[src/rtl/entrada_numerica_teclado.sv]
// Keypad entry accumulator: digits build a right-aligned BCD buffer,
// A commits, B deletes the last digit, C clears; D/E/F are ignored.
// Ports: clk, rst (async, active-high), tecla_value/tecla_valid in;
//   digitos, num_digitos, numero, numero_valid, erro out (all registered).
// Optional: define ENTRADA_TIMEOUT_EN to auto-clear an idle buffer
//   after TIMEOUT_CICLOS cycles (pulses erro).
module entrada_numerica_teclado #(
  parameter int N_DIGITOS      = 4,
  parameter int TIMEOUT_CICLOS = 50_000_000
) (
  input  logic                               clk,
  input  logic                               rst,
  input  logic [3:0]                         tecla_value,
  input  logic                               tecla_valid,
  output logic [4*N_DIGITOS-1:0]             digitos,
  output logic [$clog2(N_DIGITOS+1)-1:0]     num_digitos,
  output logic [4*N_DIGITOS-1:0]             numero,
  output logic                               numero_valid,
  output logic                               erro
);

  localparam int DW = 4 * N_DIGITOS;
  localparam int NW = $clog2(N_DIGITOS + 1);

  typedef enum logic [1:0] {
    ESPERA,
    CAPTURA,
    SOLTA
  } estado_t;

  estado_t       estado, estado_n;
  logic [3:0]    tecla_reg, tecla_n;
  logic [DW-1:0] dig_n, num_conv, numero_n;
  logic [NW-1:0] cnt_dig_n;
  logic          nv_n, erro_n;

`ifdef ENTRADA_TIMEOUT_EN
  localparam int CW = $clog2(TIMEOUT_CICLOS + 1);
  logic [CW-1:0] tempo, tempo_n;
`endif

  // Committed value: blank nibbles read as zero.
  always_comb begin
    num_conv = digitos;
    for (int i = 0; i < N_DIGITOS; i++) begin
      if (digitos[4*i +: 4] == 4'hF) num_conv[4*i +: 4] = 4'h0;
    end
  end

  always_comb begin
    estado_n  = estado;
    tecla_n   = tecla_reg;
    dig_n     = digitos;
    cnt_dig_n = num_digitos;
    numero_n  = numero;
    nv_n      = 1'b0;
    erro_n    = 1'b0;
`ifdef ENTRADA_TIMEOUT_EN
    tempo_n   = tempo;
`endif
    unique case (estado)
      ESPERA: begin
`ifdef ENTRADA_TIMEOUT_EN
        if (num_digitos != '0) begin
          if (tempo == CW'(TIMEOUT_CICLOS - 1)) begin
            dig_n     = '1;
            cnt_dig_n = '0;
            tempo_n   = '0;
            erro_n    = 1'b1;
          end else begin
            tempo_n = tempo + CW'(1);
          end
        end
`endif
        if (tecla_valid) begin
          tecla_n  = tecla_value;
          estado_n = CAPTURA;
        end
      end
      CAPTURA: begin
        estado_n = SOLTA;
        unique case (1'b1)
          (tecla_reg <= 4'd9): begin
            if (num_digitos == NW'(N_DIGITOS)) begin
              erro_n = 1'b1;
            end else begin
              dig_n     = (digitos << 4) | DW'(tecla_reg);
              cnt_dig_n = num_digitos + NW'(1);
            end
          end
          (tecla_reg == 4'hA): begin
            if (num_digitos == '0) begin
              erro_n = 1'b1;
            end else begin
              numero_n  = num_conv;
              nv_n      = 1'b1;
              dig_n     = '1;
              cnt_dig_n = '0;
            end
          end
          (tecla_reg == 4'hB): begin
            if (num_digitos != '0) begin
              // Refill the vacated MSB nibble with blank.
              dig_n     = (digitos >> 4) | (DW'(4'hF) << (DW - 4));
              cnt_dig_n = num_digitos - NW'(1);
            end
          end
          (tecla_reg == 4'hC): begin
            dig_n     = '1;
            cnt_dig_n = '0;
          end
          default: ;
        endcase
      end
      SOLTA: begin
        if (!tecla_valid) estado_n = ESPERA;
      end
      default: estado_n = ESPERA;
    endcase
`ifdef ENTRADA_TIMEOUT_EN
    if (estado_n == CAPTURA) tempo_n = '0;
`endif
  end

  always_ff @(posedge clk or posedge rst) begin
    if (rst) begin
      estado       <= ESPERA;
      tecla_reg    <= '0;
      digitos      <= '1;
      num_digitos  <= '0;
      numero       <= '0;
      numero_valid <= 1'b0;
      erro         <= 1'b0;
`ifdef ENTRADA_TIMEOUT_EN
      tempo        <= '0;
`endif
    end else begin
      estado       <= estado_n;
      tecla_reg    <= tecla_n;
      digitos      <= dig_n;
      num_digitos  <= cnt_dig_n;
      numero       <= numero_n;
      numero_valid <= nv_n;
      erro         <= erro_n;
`ifdef ENTRADA_TIMEOUT_EN
      tempo        <= tempo_n;
`endif
    end
  end

endmodule

[config.mk]
export PLATFORM = asap7
export DESIGN_NAME = entrada_numerica_teclado
export DESIGN_NICKNAME = d
export VERILOG_FILES = /design/src/rtl/entrada_numerica_teclado.sv
export SDC_FILE = /design/constraint.sdc
export NUM_CORES = 1
export LEC_CHECK = 0
export ABC_AREA = 1
export BUFFER_PORTS_ARGS = -buffer_cell BUFx2_ASAP7_75t_R
export CAP_MARGIN = 20
export CORE_MARGIN = 1
export CORE_UTILIZATION = 50
export CORNER = TC
export DETAILED_ROUTE_END_ITERATION = 10
export GPL_TIMING_DRIVEN = 0
export HOLD_SLACK_MARGIN = 8.0
export PLACE_DENSITY = 0.75
export SYNTH_ARGS = -nofsm -noshare
export SYNTH_HDL_FRONTEND = slang
export SYNTH_SLANG_ARGS = --single-unit
[constraint.sdc]
# times in ps, capacitances in fF
create_clock -name clk -period 254 [get_ports clk]
set_input_delay 50.8 -clock clk [delete_from_list [all_inputs] [get_ports clk]]
set_output_delay 50.8 -clock clk [all_outputs]
set_load 2 [all_outputs]
Yosys cells after proc, flatten, opt, wreduce, memory -nomap -nowiden
Cells that the tools add are included.

storage, ports and cells
  register bits after elaboration = 43
  latch bits = 0
  bits in writable memories = 0
  ROM bits = 0
  input port bits = 7
  output and inout bits = 37
  logic and storage cells = 57
  memories kept = 0

cells by class
  add/sub/neg operators = 2
  multipliers = 0
  divide/modulo/power cells = 0
  order comparisons = 1
  eq/ne operators = 15
  shift operators = 0
  multiplexer cells = 22
  bitwise logic cells = 2
  reductions and logical operators = 8

operators with widths
  kind                                                                 count
  16-bit one-hot mux with 4 select lines                               1
  16-bit two-way mux                                                   3
  4-bit == test (second input constant)                                7
  4-bit two-way mux                                                    4
  16-bit by 4-bit bitwise OR with 16-bit output                        1
  3-bit one-hot mux with 4 select lines                                1
  3-bit two-way mux                                                    3
  2-bit != test (second input constant)                                4
  1-bit two-way mux                                                    6
  2-bit one-hot mux with 3 select lines                                1
  5-bit AND reduction                                                  1
  4-bit less-or-equal comparator (second input constant)               1
  2-bit two-way mux                                                    2
  2-bit AND reduction                                                  2
  4-bit nonzero test                                                   1
  3-bit by 1-bit adder with 3-bit output (second input constant)       1
  3-bit == test (second input constant)                                1
  3-bit zero test                                                      1
  3-bit AND reduction                                                  1
  3-bit nonzero test                                                   1
  3-bit by 1-bit subtractor with 3-bit output (second input constant)  1
  2-bit by 1-bit == test with 1-bit output (second input constant)     1
  2-bit == test (second input constant)                                1
  2-bit zero test                                                      1
  other kinds (3)                                                      3

Logic depth before layout (Yosys ltp)
Gate-level depths: netlist of run 1.

  depth after elaboration = 4
  mapped depth = 9
  depth with buffers taken out = 8

Worst setup path before layout of run 1
OpenSTA, ideal clock, no wires.

  kind = reg-to-reg
  start = register num_digitos[0]
  end = register digitos[12]
  setup time = 24.9 ps
  arrival = 227.7 ps
  required time = 229.1 ps
  slack = 1.5 ps
  stages on the path, launching flop included = 8
  buffers on the path = 1
  period minus slack after synthesis = 252.5 ps
  cell sequence = DFFASRHQNx1 > AND2x4 > INVx1 > AOI21x1 > NAND2x2 > NAND2x2 > BUFx12f > OAI21x1

between the ends
  longest elaborated chain between the ends = 3
  elaborated cells on any way between the ends = 7
  classes of those cells = 4 x eq/ne; 3 x reduce/logical

RTL lines
  element                                                                                     RTL line  source
  from (decl)                                                                                 16        output logic [$clog2(N_DIGITOS+1)-1:0] num_digitos,
  from (signal assigned)                                                                      141       num_digitos <= cnt_dig_n;
  3-bit == test, or another cell as far along                                                 84        if (num_digitos == NW'(N_DIGITOS)) begin
  2-bit != test (no line) / 2-bit by 1-bit != test with 1-bit output (equally long branches)  --
  5-bit AND reduction (no line) (*)                                                           --
  to (signal assigned)                                                                        140       digitos <= dig_n;
  to (decl)                                                                                   15        output logic [4*N_DIGITOS-1:0] digitos,

Every way passes the cells marked *; elsewhere a longest branch is shown, timed or not.
A chain may end at the register's enable or synchronous reset.

Worst setup path in the final report of run 1
  start = register tecla_reg[3]
  end = register digitos[4]

between the ends
  longest elaborated chain between the ends = 3
  elaborated cells on any way between the ends = 10
  classes of those cells = 1 x order compare; 6 x eq/ne; 1 x mux; 2 x reduce/logical

RTL lines
  element                                                       RTL line  source
  from (decl)                                                   32        logic [3:0] tecla_reg, tecla_n;
  from (signal assigned)                                        139       tecla_reg <= tecla_n;
  4-bit less-or-equal comparator, or another cell as far along  83        (tecla_reg <= 4'd9): begin
  2-bit != test (no line), or another cell as far along         --
  5-bit AND reduction (no line)                                 --

Parallel ways exist; a longest one is shown, timed or not.

==> results of run 1 <==
cells in the final DEF, fill, tap and decap left out, types with 4 or more instances in the layout:
| cell | count |
|---|---|
| AND2x2 | 18 |
| NOR2x1 | 46 |
| OR4x1 | 4 |
| TIEHIx1 | 43 |
| BUFx12f | 6 |
| BUFx6f | 13 |
| BUFx2 | 53 |
| INVx3 | 4 |
| INVx1 | 40 |
| NAND2x1 | 6 |
| NOR2x2 | 7 |
| INVx2 | 5 |
| AO21x1 | 22 |
| BUFx3 | 36 |
| BUFx4f | 4 |
| DFFASRHQNx1 | 43 |
| OAI21x1 | 50 |
| NAND2x2 | 6 |
repair_timing:
item                                    4_1_cts  5_1_grt
gates resized for setup                       1       26
endpoints found under the hold margin        10        5
gates cloned                                  0        3
endpoints found under the setup margin       22       41
setup buffers                                 9       29
hold buffers                                  1        5
pin swaps                                     2       11
report_power, final:
| part | internal (mW) | total [mW] | switching, mW |
|---|---|---|---|
| Sequential | 0.285 | 0.351 | 0.0652 |
| Clock | 0.0513 | 0.117 | 0.0654 |
| Combinational | 0.437 | 0.927 | 0.490 |
worst min-delay path, stage by stage:
cell and delay (ps):
BUFx2 15, BUFx2 18, INVx2 36
metal layers:
metal | track usage (%) | vias up | part of all wire [%]
M1 | - | 1118 | -
M2 | 17.6 | 1524 | 37
M3 | 14.7 | 156 | 52
M4 | 1.87 | 28 | 8.3
M5 | 2.40 | 0 | 3.0
M6 | 0 | 0 | 0
M7 | 0 | - | 0
stage by stage:
| stage | utilization (%) | setup WS (ps) |
|---|---|---|
| floorplan | - | 1.48 |
| detailed placement | 61.2 | -14.6 |
| CTS | 63.6 | -4.79 |
| global placement | 60.8 | -51.9 |
| finish | 69.6 | -0.953 |
| global route | 69.6 | -9.79 |
cell families after synthesis:
logic type	synth area share [%]
buffers and inverters	12.4
and+or+nand+nor	24.5
other	0.111
DFF	41.4
AOI/OAI and AO/OA	21.2
xor gates and xnor gates	0.407
worst max path at each step:
stage,from,end,cells after the start
after floorplan,num_digitos[0],digitos[12],7
after global placement,rst,digitos[15],2
after detailed placement,num_digitos[0],digitos[14],7
after CTS,num_digitos[0],num_digitos[0],3
after global routing,tecla_reg[2],digitos[8],9
final,tecla_reg[3],digitos[4],10
cell type report:
| cell class | count | area [um^2] |
|---|---|---|
| Inverter | 50 | 2.45 |
| Tie cell | 43 | 1.88 |
| Multi-Input combinational cell | 175 | 18.7 |
| Buffer | 17 | 2.84 |
| Clock inverter | 1 | 0.0729 |
| Sequential cell | 43 | 16.3 |
| Fill cell | 400 | 23.1 |
| Tap cell | 64 | 1.87 |
| Timing Repair Buffer | 91 | 8.06 |
| Clock buffer | 7 | 0.744 |
==> impl_metrics.toml, run 1 <==
[place]
io_buffers = 43
place_area_um2 = 46.5
gp_congestion = 0.544
dp.cells = 436
hpwl_um = 531

[layout]
fin_cells = 491
final_layout_size_suffix_gt1_share_pct = 38.4
syn_to_final_growth_pct = 34.4
fin_nets = 433
fin_area_um2 = 52.9
antennaDiodeCount = 0

[worst_setup_path]
cp_top_family = "buffers and inverters"
critical_path_class = "reg2reg"
critical_path.slowest_cell = "DFFASRHQNx1"
path_buf_inv = 4
cp_slowest_stage_delay_ps = 67
startpoint_type = "flop"
reg2regPathDepth = 10
worst_ep_required_time_ps = 292
cp_data_arrival_time_ps = 293
crit_chain = "BUFx6f > INVx3 > NAND2x2 > NOR2x2 > BUFx3 > NOR2x2 > BUFx6f > OAI21x1 > NOR2x1 > OAI21x1"
worst-path-max-fanout = 6
r2r_end = "digitos[4]"
rr_startpoint = "tecla_reg[3]"
end_kind = "flop"
reg2reg_setup_slack_ps = -1

[sta]
slew_headroom_pct = 71.1
rsz0062_at_grt = "true"
min_period_ps = 255
hold_viol = 0
fin_ws_ps = -0.953
setup_viol = 3
skew_ps = 5.47
holdWs_ps = 23.9
final.setup.tns_ps = -2.14
post-route-period-util_pct = 100
max_freq_mhz = 3920
maxSlewViolCount = 0
tightestPinTransition_ps = 92.4

[logic_synthesis]
synth.distinct_cells = 28
async_flop_share_pct = 100
syn_area_um2 = 39.4
synth-main-ff-cell = "DFFASRHQNx1"
synth_top_cell_by_area = "DFFASRHQNx1"
syn_area_per_cell_um2 = 0.138
ys_top_cells_by_area = "DFFASRHQNx1 (41%), OAI21x1 (15%), NOR2x1 (11%), INVx1 (5.0%), AO21x1 (4.9%)"
synth_most_common_cell = "OAI21x1"
netlist_instances = 286
yosysWarnings = 1
ys_seq_area_share_pct = 41.4
synth_top_area_share_pct = 41.4
yosys_register_bits = 43
yosys-top-cells-count = "OAI21x1 (50), NOR2x1 (48), INVx1 (45)"

[outcome]
violations = "setup timing"
status = "finished, violations left"

[floorplan]
die_w_um = 10.9
ios = 44
initial_utilization_pct = 51.8
num_rows = 32
core_area_um2 = 76.0
dieArea_um2 = 118
die_h_um = 10.9

[clock_network]
path_clk_slew_ps = 39
cts_made_buffers = 5
h-tree-depth = 2
insertion_delay_ps = 55
cts_buffer_depth = 2
root_buffer = "BUFx2"
cts_sinks = 43
cts_tree = "done"

[job]
maxCapViolCount = 0

[power]
power.total_mw = 1.39
p_per_area_mw_per_mm2 = 26400
vdd_drop_max_uv = 6430
leakage_nw = 44.5

[routing]
routed_wl_um = 769
wl_m3_um = 397
dr_total_vias = 2826
avgRoutedWirePerCell_um = 1.57
drc = 0
dr.first_iter.drc_count = 41
first_pass_iters = 2
wl_m4_um = 64
wl_m2_um = 284
ant_nets = 0
viasPerCell = 5.76

[global_routing]
grt_max_degree = 27
grt_pass1_wl_um = 1170
grt_pass1_vias = 2532
grt-ovfl-total = 0
grt_usage_pct = 7.48

[hold_path]
hp-class = "in2async"
Power figures use the tool's default switching activity.
==> run 2, diff against run 1 <==
--- a/config.mk
+++ b/config.mk
@@ -11,6 +11,7 @@
 export CORE_MARGIN = 1
 export CORE_UTILIZATION = 50
 export CORNER = TC
+export CTS_BUF_LIST = BUFx16f_ASAP7_75t_R
 export DETAILED_ROUTE_END_ITERATION = 10
 export GPL_TIMING_DRIVEN = 0
 export HOLD_SLACK_MARGIN = 8.0
==> impl_metrics.toml, run 2 (synthesis results as in run 1) <==
[worst_setup_path]
worst-path-max-fanout = 10
end_kind = "flop"
startpoint_type = "flop"
worst_ep_required_time_ps = 276
crit_top_cell = "BUFx12f"
cp_slowest_stage_delay_ps = 57
path_buf_inv = 4
critical_path_class = "reg2reg"
critical_path.slowest_cell = "DFFASRHQNx1"
cp_top_family = "simple AND/OR/NAND/NOR gates"
crit_chain = "BUFx6f > INVx3 > NAND2x2 > NOR2x2 > AND3x4 > BUFx12f > BUFx12f > NOR2x1 > AO21x1"
cp_data_arrival_time_ps = 272

[clock_network]
cts_sinks = 43
cts_made_buffers = 5
root_buffer = "BUFx16f"
cts_tree = "done"
insertion_delay_ps = 40
cts_buffer_depth = 2
cts-hold-fix-buffers = 0
path_clk_slew_ps = 11
h-tree-depth = 2

[power]
vdd_drop_max_uv = 7090
p_per_area_mw_per_mm2 = 27800
leakage_nw = 40.5
power.total_mw = 1.40

[job]
maxCapViolCount = 0

[sta]
setup_viol = 0
skew_ps = 2.42
post-route-period-util_pct = 98.5
tightestPinTransition_ps = 90.1
maxSlewViolCount = 0
rsz0062_at_grt = "true"
hold_viol = 0
max_freq_mhz = 4000
min_period_ps = 250
slew_headroom_pct = 71.8

[place]
io_buffers = 43
gp_congestion = 0.544
hpwl_um = 531
place_area_um2 = 46.5
dp.cells = 436

[floorplan]
die_h_um = 10.9
die_w_um = 10.9
ios = 44
core_area_um2 = 76.0
num_rows = 32
dieArea_um2 = 118
initial_utilization_pct = 51.8

[routing]
ant_nets = 0
avgRoutedWirePerCell_um = 1.53
first_pass_iters = 4
drc = 0
viasPerCell = 5.83
routed_wl_um = 710
dr.first_iter.drc_count = 54
dr_total_vias = 2699

[hold_path]
hp-class = "in2async"

[global_routing]
grt_pass1_vias = 2516
grt_max_degree = 27
grt_pass1_wl_um = 1150
grt_usage_pct = 7.38
grt-ovfl-total = 0

[layout]
syn_to_final_growth_pct = 28.2
antennaDiodeCount = 0
final_common_cell = "OAI21x1"
nFillCells = 410
fin_area_um2 = 50.5
final_layout_size_suffix_gt1_share_pct = 32.3
fin_nets = 405
final_cell_mix = "OAI21x1 (50), NOR2x1 (47), BUFx2 (45)"
fin_cells = 463

[outcome]
status = "finished clean"
==> run 2: power breakdown <==
group	internal (mW)	switching (mW)
combinational	0.367	0.454
sequential	0.289	0.0702
clock	0.139	0.0816
==> run 2: path summary, 6_finish.rpt <==
path / startpoint / end / slack (ps) / cells after the start
min in group clk: tecla_value[3] / tecla_reg[3] / 32 / 2
max: tecla_reg[3] / numero[14] / 4 / 9
min: rst / tecla_reg[0] / 30 / 2
min reg2reg: estado[1] / estado[1] / 68 / 1
max reg2reg: tecla_reg[3] / numero[14] / 4 / 9
max in group asynchronous: rst / digitos[6] / 133 / 3
==> run 2: routing by layer <==
layer  routed length (um)  up-vias  GRT usage [%]
M2                    273     1457           17.1
M4                     57       29           1.87
M1                      -     1064              -
M3                    354      149           14.6
M7                      0        -              0
M5                     25        0           2.40
M6                      0        0              0
==> run 2: final cells by class <==
type	count	area [um^2]	area share [%]
multi-input combinational	175	18.4	36.4
sequential	43	16.3	32.3
timing repair buffer	64	5.32	10.5
buffer	16	2.57	5.09
inverter	50	2.36	4.68
tie	43	1.88	3.73
tap	64	1.87	3.70
clock buffer	5	1.60	3.18
clock inverter	3	0.190	0.376
==> run 2: per-stage QoR <==
step	hold WS [ps]	utilization [%]	setup TNS, ps	worst slack (ps)
6_report	30.0	66.4	0	3.89
5_1_grt	32.1	66.4	-9.37	-2.07
4_1_cts	30.4	64.4	0	2.33
3_5_place_dp	63.7	61.2	-155	-14.6
3_3_place_gp	62.0	60.8	-967	-51.9
2_1_floorplan	57.4	-	0	1.48
==> run 2: repair_timing <==
item / in CTS / in global routing
pin swaps: 2 / 5
setup buffers: 7 / 12
endpoints found under the hold margin: 0 / 0
gates resized for setup: 0 / 8
endpoints found under the setup margin: 15 / 27
gates cloned: 0 / 1
==> run 3, diff against run 2 <==
--- a/config.mk
+++ b/config.mk
@@ -6,16 +6,16 @@
 export NUM_CORES = 1
 export LEC_CHECK = 0
 export ABC_AREA = 1
-export BUFFER_PORTS_ARGS = -buffer_cell BUFx2_ASAP7_75t_R
 export CAP_MARGIN = 20
 export CORE_MARGIN = 1
-export CORE_UTILIZATION = 50
+export CORE_UTILIZATION = 55
 export CORNER = TC
 export CTS_BUF_LIST = BUFx16f_ASAP7_75t_R
 export DETAILED_ROUTE_END_ITERATION = 10
+export DONT_BUFFER_PORTS = 1
 export GPL_TIMING_DRIVEN = 0
 export HOLD_SLACK_MARGIN = 8.0
-export PLACE_DENSITY = 0.75
+export PLACE_DENSITY = 0.76
 export SYNTH_ARGS = -nofsm -noshare
 export SYNTH_HDL_FRONTEND = slang
 export SYNTH_SLANG_ARGS = --single-unit
==> impl_metrics.toml, run 3 (synthesis results as in run 1) <==
[worst_setup_path]
rr_startpoint = "tecla_reg[0]"
reg2regPathDepth = 8
startpoint_type = "flop"
worst_ep_required_time_ps = 275
crit_start = "tecla_reg[0]"
critical_path_class = "reg2reg"
worst-path-max-fanout = 6
reg2reg_setup_slack_ps = 6
cp_data_arrival_time_ps = 269
end_kind = "flop"
r2r_end = "digitos[4]"

[routing]
avgRoutedWirePerCell_um = 1.62
dr.first_iter.drc_count = 45
ant_nets = 0
viasPerCell = 6.04
first_pass_iters = 4
drc = 0
routed_wl_um = 686
dr_total_vias = 2554

[clock_network]
h-tree-depth = 2
cts_made_buffers = 5
cts_tree = "done"
insertion_delay_ps = 41
path_clk_slew_ps = 11
cts_buffer_depth = 2
root_buffer = "BUFx16f"
cts-hold-fix-buffers = 0
cts_sinks = 43

[floorplan]
initial_utilization_pct = 55.8
die_w_um = 10.5
core_area_um2 = 70.5
die_h_um = 10.5
ios = 44
dieArea_um2 = 109
num_rows = 31

[place]
io_buffers = 0
place_area_um2 = 43.3
hpwl_um = 529
gp_congestion = 0.539
dp_slack_ps = -20.0
dp.cells = 391

[global_routing]
grt-ovfl-total = 0
grt_pass1_wl_um = 1140
grt_usage_pct = 7.97
grt_max_degree = 28
grt_pass1_vias = 2407

[layout]
final_common_cell = "OAI21x1"
final_layout_size_suffix_gt1_share_pct = 25.2
fin_area_um2 = 47.6
antennaDiodeCount = 0
fin_nets = 367
final_util_pct = 67.5
fin_cells = 423
final_cell_mix = "OAI21x1 (50), NOR2x1 (48), INVx1 (43), DFFASRHQNx1 (43), TIEHIx1 (43)"
syn_to_final_growth_pct = 20.8

[sta]
final.setup.tns_ps = 0
tightestPinTransition_ps = 84.0
max_freq_mhz = 4030
maxSlewViolCount = 0
min_period_ps = 248
setup_viol = 0
skew_ps = 2.81
hold_viol = 0
slew_headroom_pct = 73.7
fin_ws_ps = 6.16
post-route-period-util_pct = 97.6

[job]
maxCapViolCount = 0

[hold_path]
hp-class = "in2async"

[power]
leakage_nw = 36.5
p_per_area_mw_per_mm2 = 28300
vdd_drop_max_uv = 6790

[outcome]
status = "finished clean"
run 3: cell count changes in the layout (fill, tap and decap cells not counted):
cell	delta
BUFx2	-43
BUFx3	+5
AND3x1	+1
AND3x4	-1
BUFx12f	-1
BUFx6f	+1
INVx1	-1
INVx2	+1
NAND3x1	-1
NAND3x2	+1
NOR2x1	+1
NOR2x2	-1
run 3: layer usage:
layer | vias up | global-route usage (%) | wire length, um
M1 | 987 | - | -
M2 | 1408 | 17.2 | 253
M3 | 132 | 17.0 | 349
M4 | 27 | 2.53 | 61
M5 | 0 | 1.84 | 23
M6 | 0 | 0 | 0
M7 | - | 0 | 0
run 3: worst max path at each step:
stage,to,cells past startpoint
2_1_floorplan,digitos[12],7
3_3_place_gp,digitos[13],1
3_5_place_dp,digitos[15],7
4_1_cts,digitos[7],8
5_1_grt,numero[8],9
6_report,digitos[4],8
run 3: cell type report:
| type | count | area (um^2) |
|---|---|---|
| Clock inverter | 3 | 0.190 |
| Timing Repair Buffer | 26 | 2.62 |
| Tap cell | 62 | 1.81 |
| Buffer | 16 | 2.45 |
| Clock buffer | 5 | 1.60 |
| Tie cell | 43 | 1.88 |
| Fill cell | 400 | 22.9 |
| Sequential cell | 43 | 16.3 |
| Inverter | 50 | 2.38 |
| Multi-Input combinational cell | 175 | 18.3 |
run 3: metrics by stage:
stage	hold slack, ps	power, mW
2_1_floorplan	57.4	0.984
3_5_place_dp	53.5	1.05
4_1_cts	10.4	1.30
6_report	9.40	1.35
5_1_grt	10.6	1.40
3_3_place_gp	57.7	1.04
run 3: timing repair:
item / CTS / global route
setup buffers: 6 / 18
pin swaps: 2 / 4
resized for setup: 1 / 6
endpoints found under the hold margin: 0 / 0
setup endpoints to repair: 16 / 27
cloned: 0 / 1
run 3: critical path, cell delays in order (launching register included):
cell and delay [ps]:
DFFASRHQNx1 57, BUFx4f 28, NAND2x1 21, NOR2x1 20
OR2x2 35, BUFx6f 24, NOR2x1 13, NOR2x1 13
OAI21x1 13
run 3: report_power, final:
group / total, mW / internal, mW / switching, mW
registers: 0.361 / 0.289 / 0.0714
clock network: 0.220 / 0.139 / 0.0806
logic: 0.767 / 0.327 / 0.440
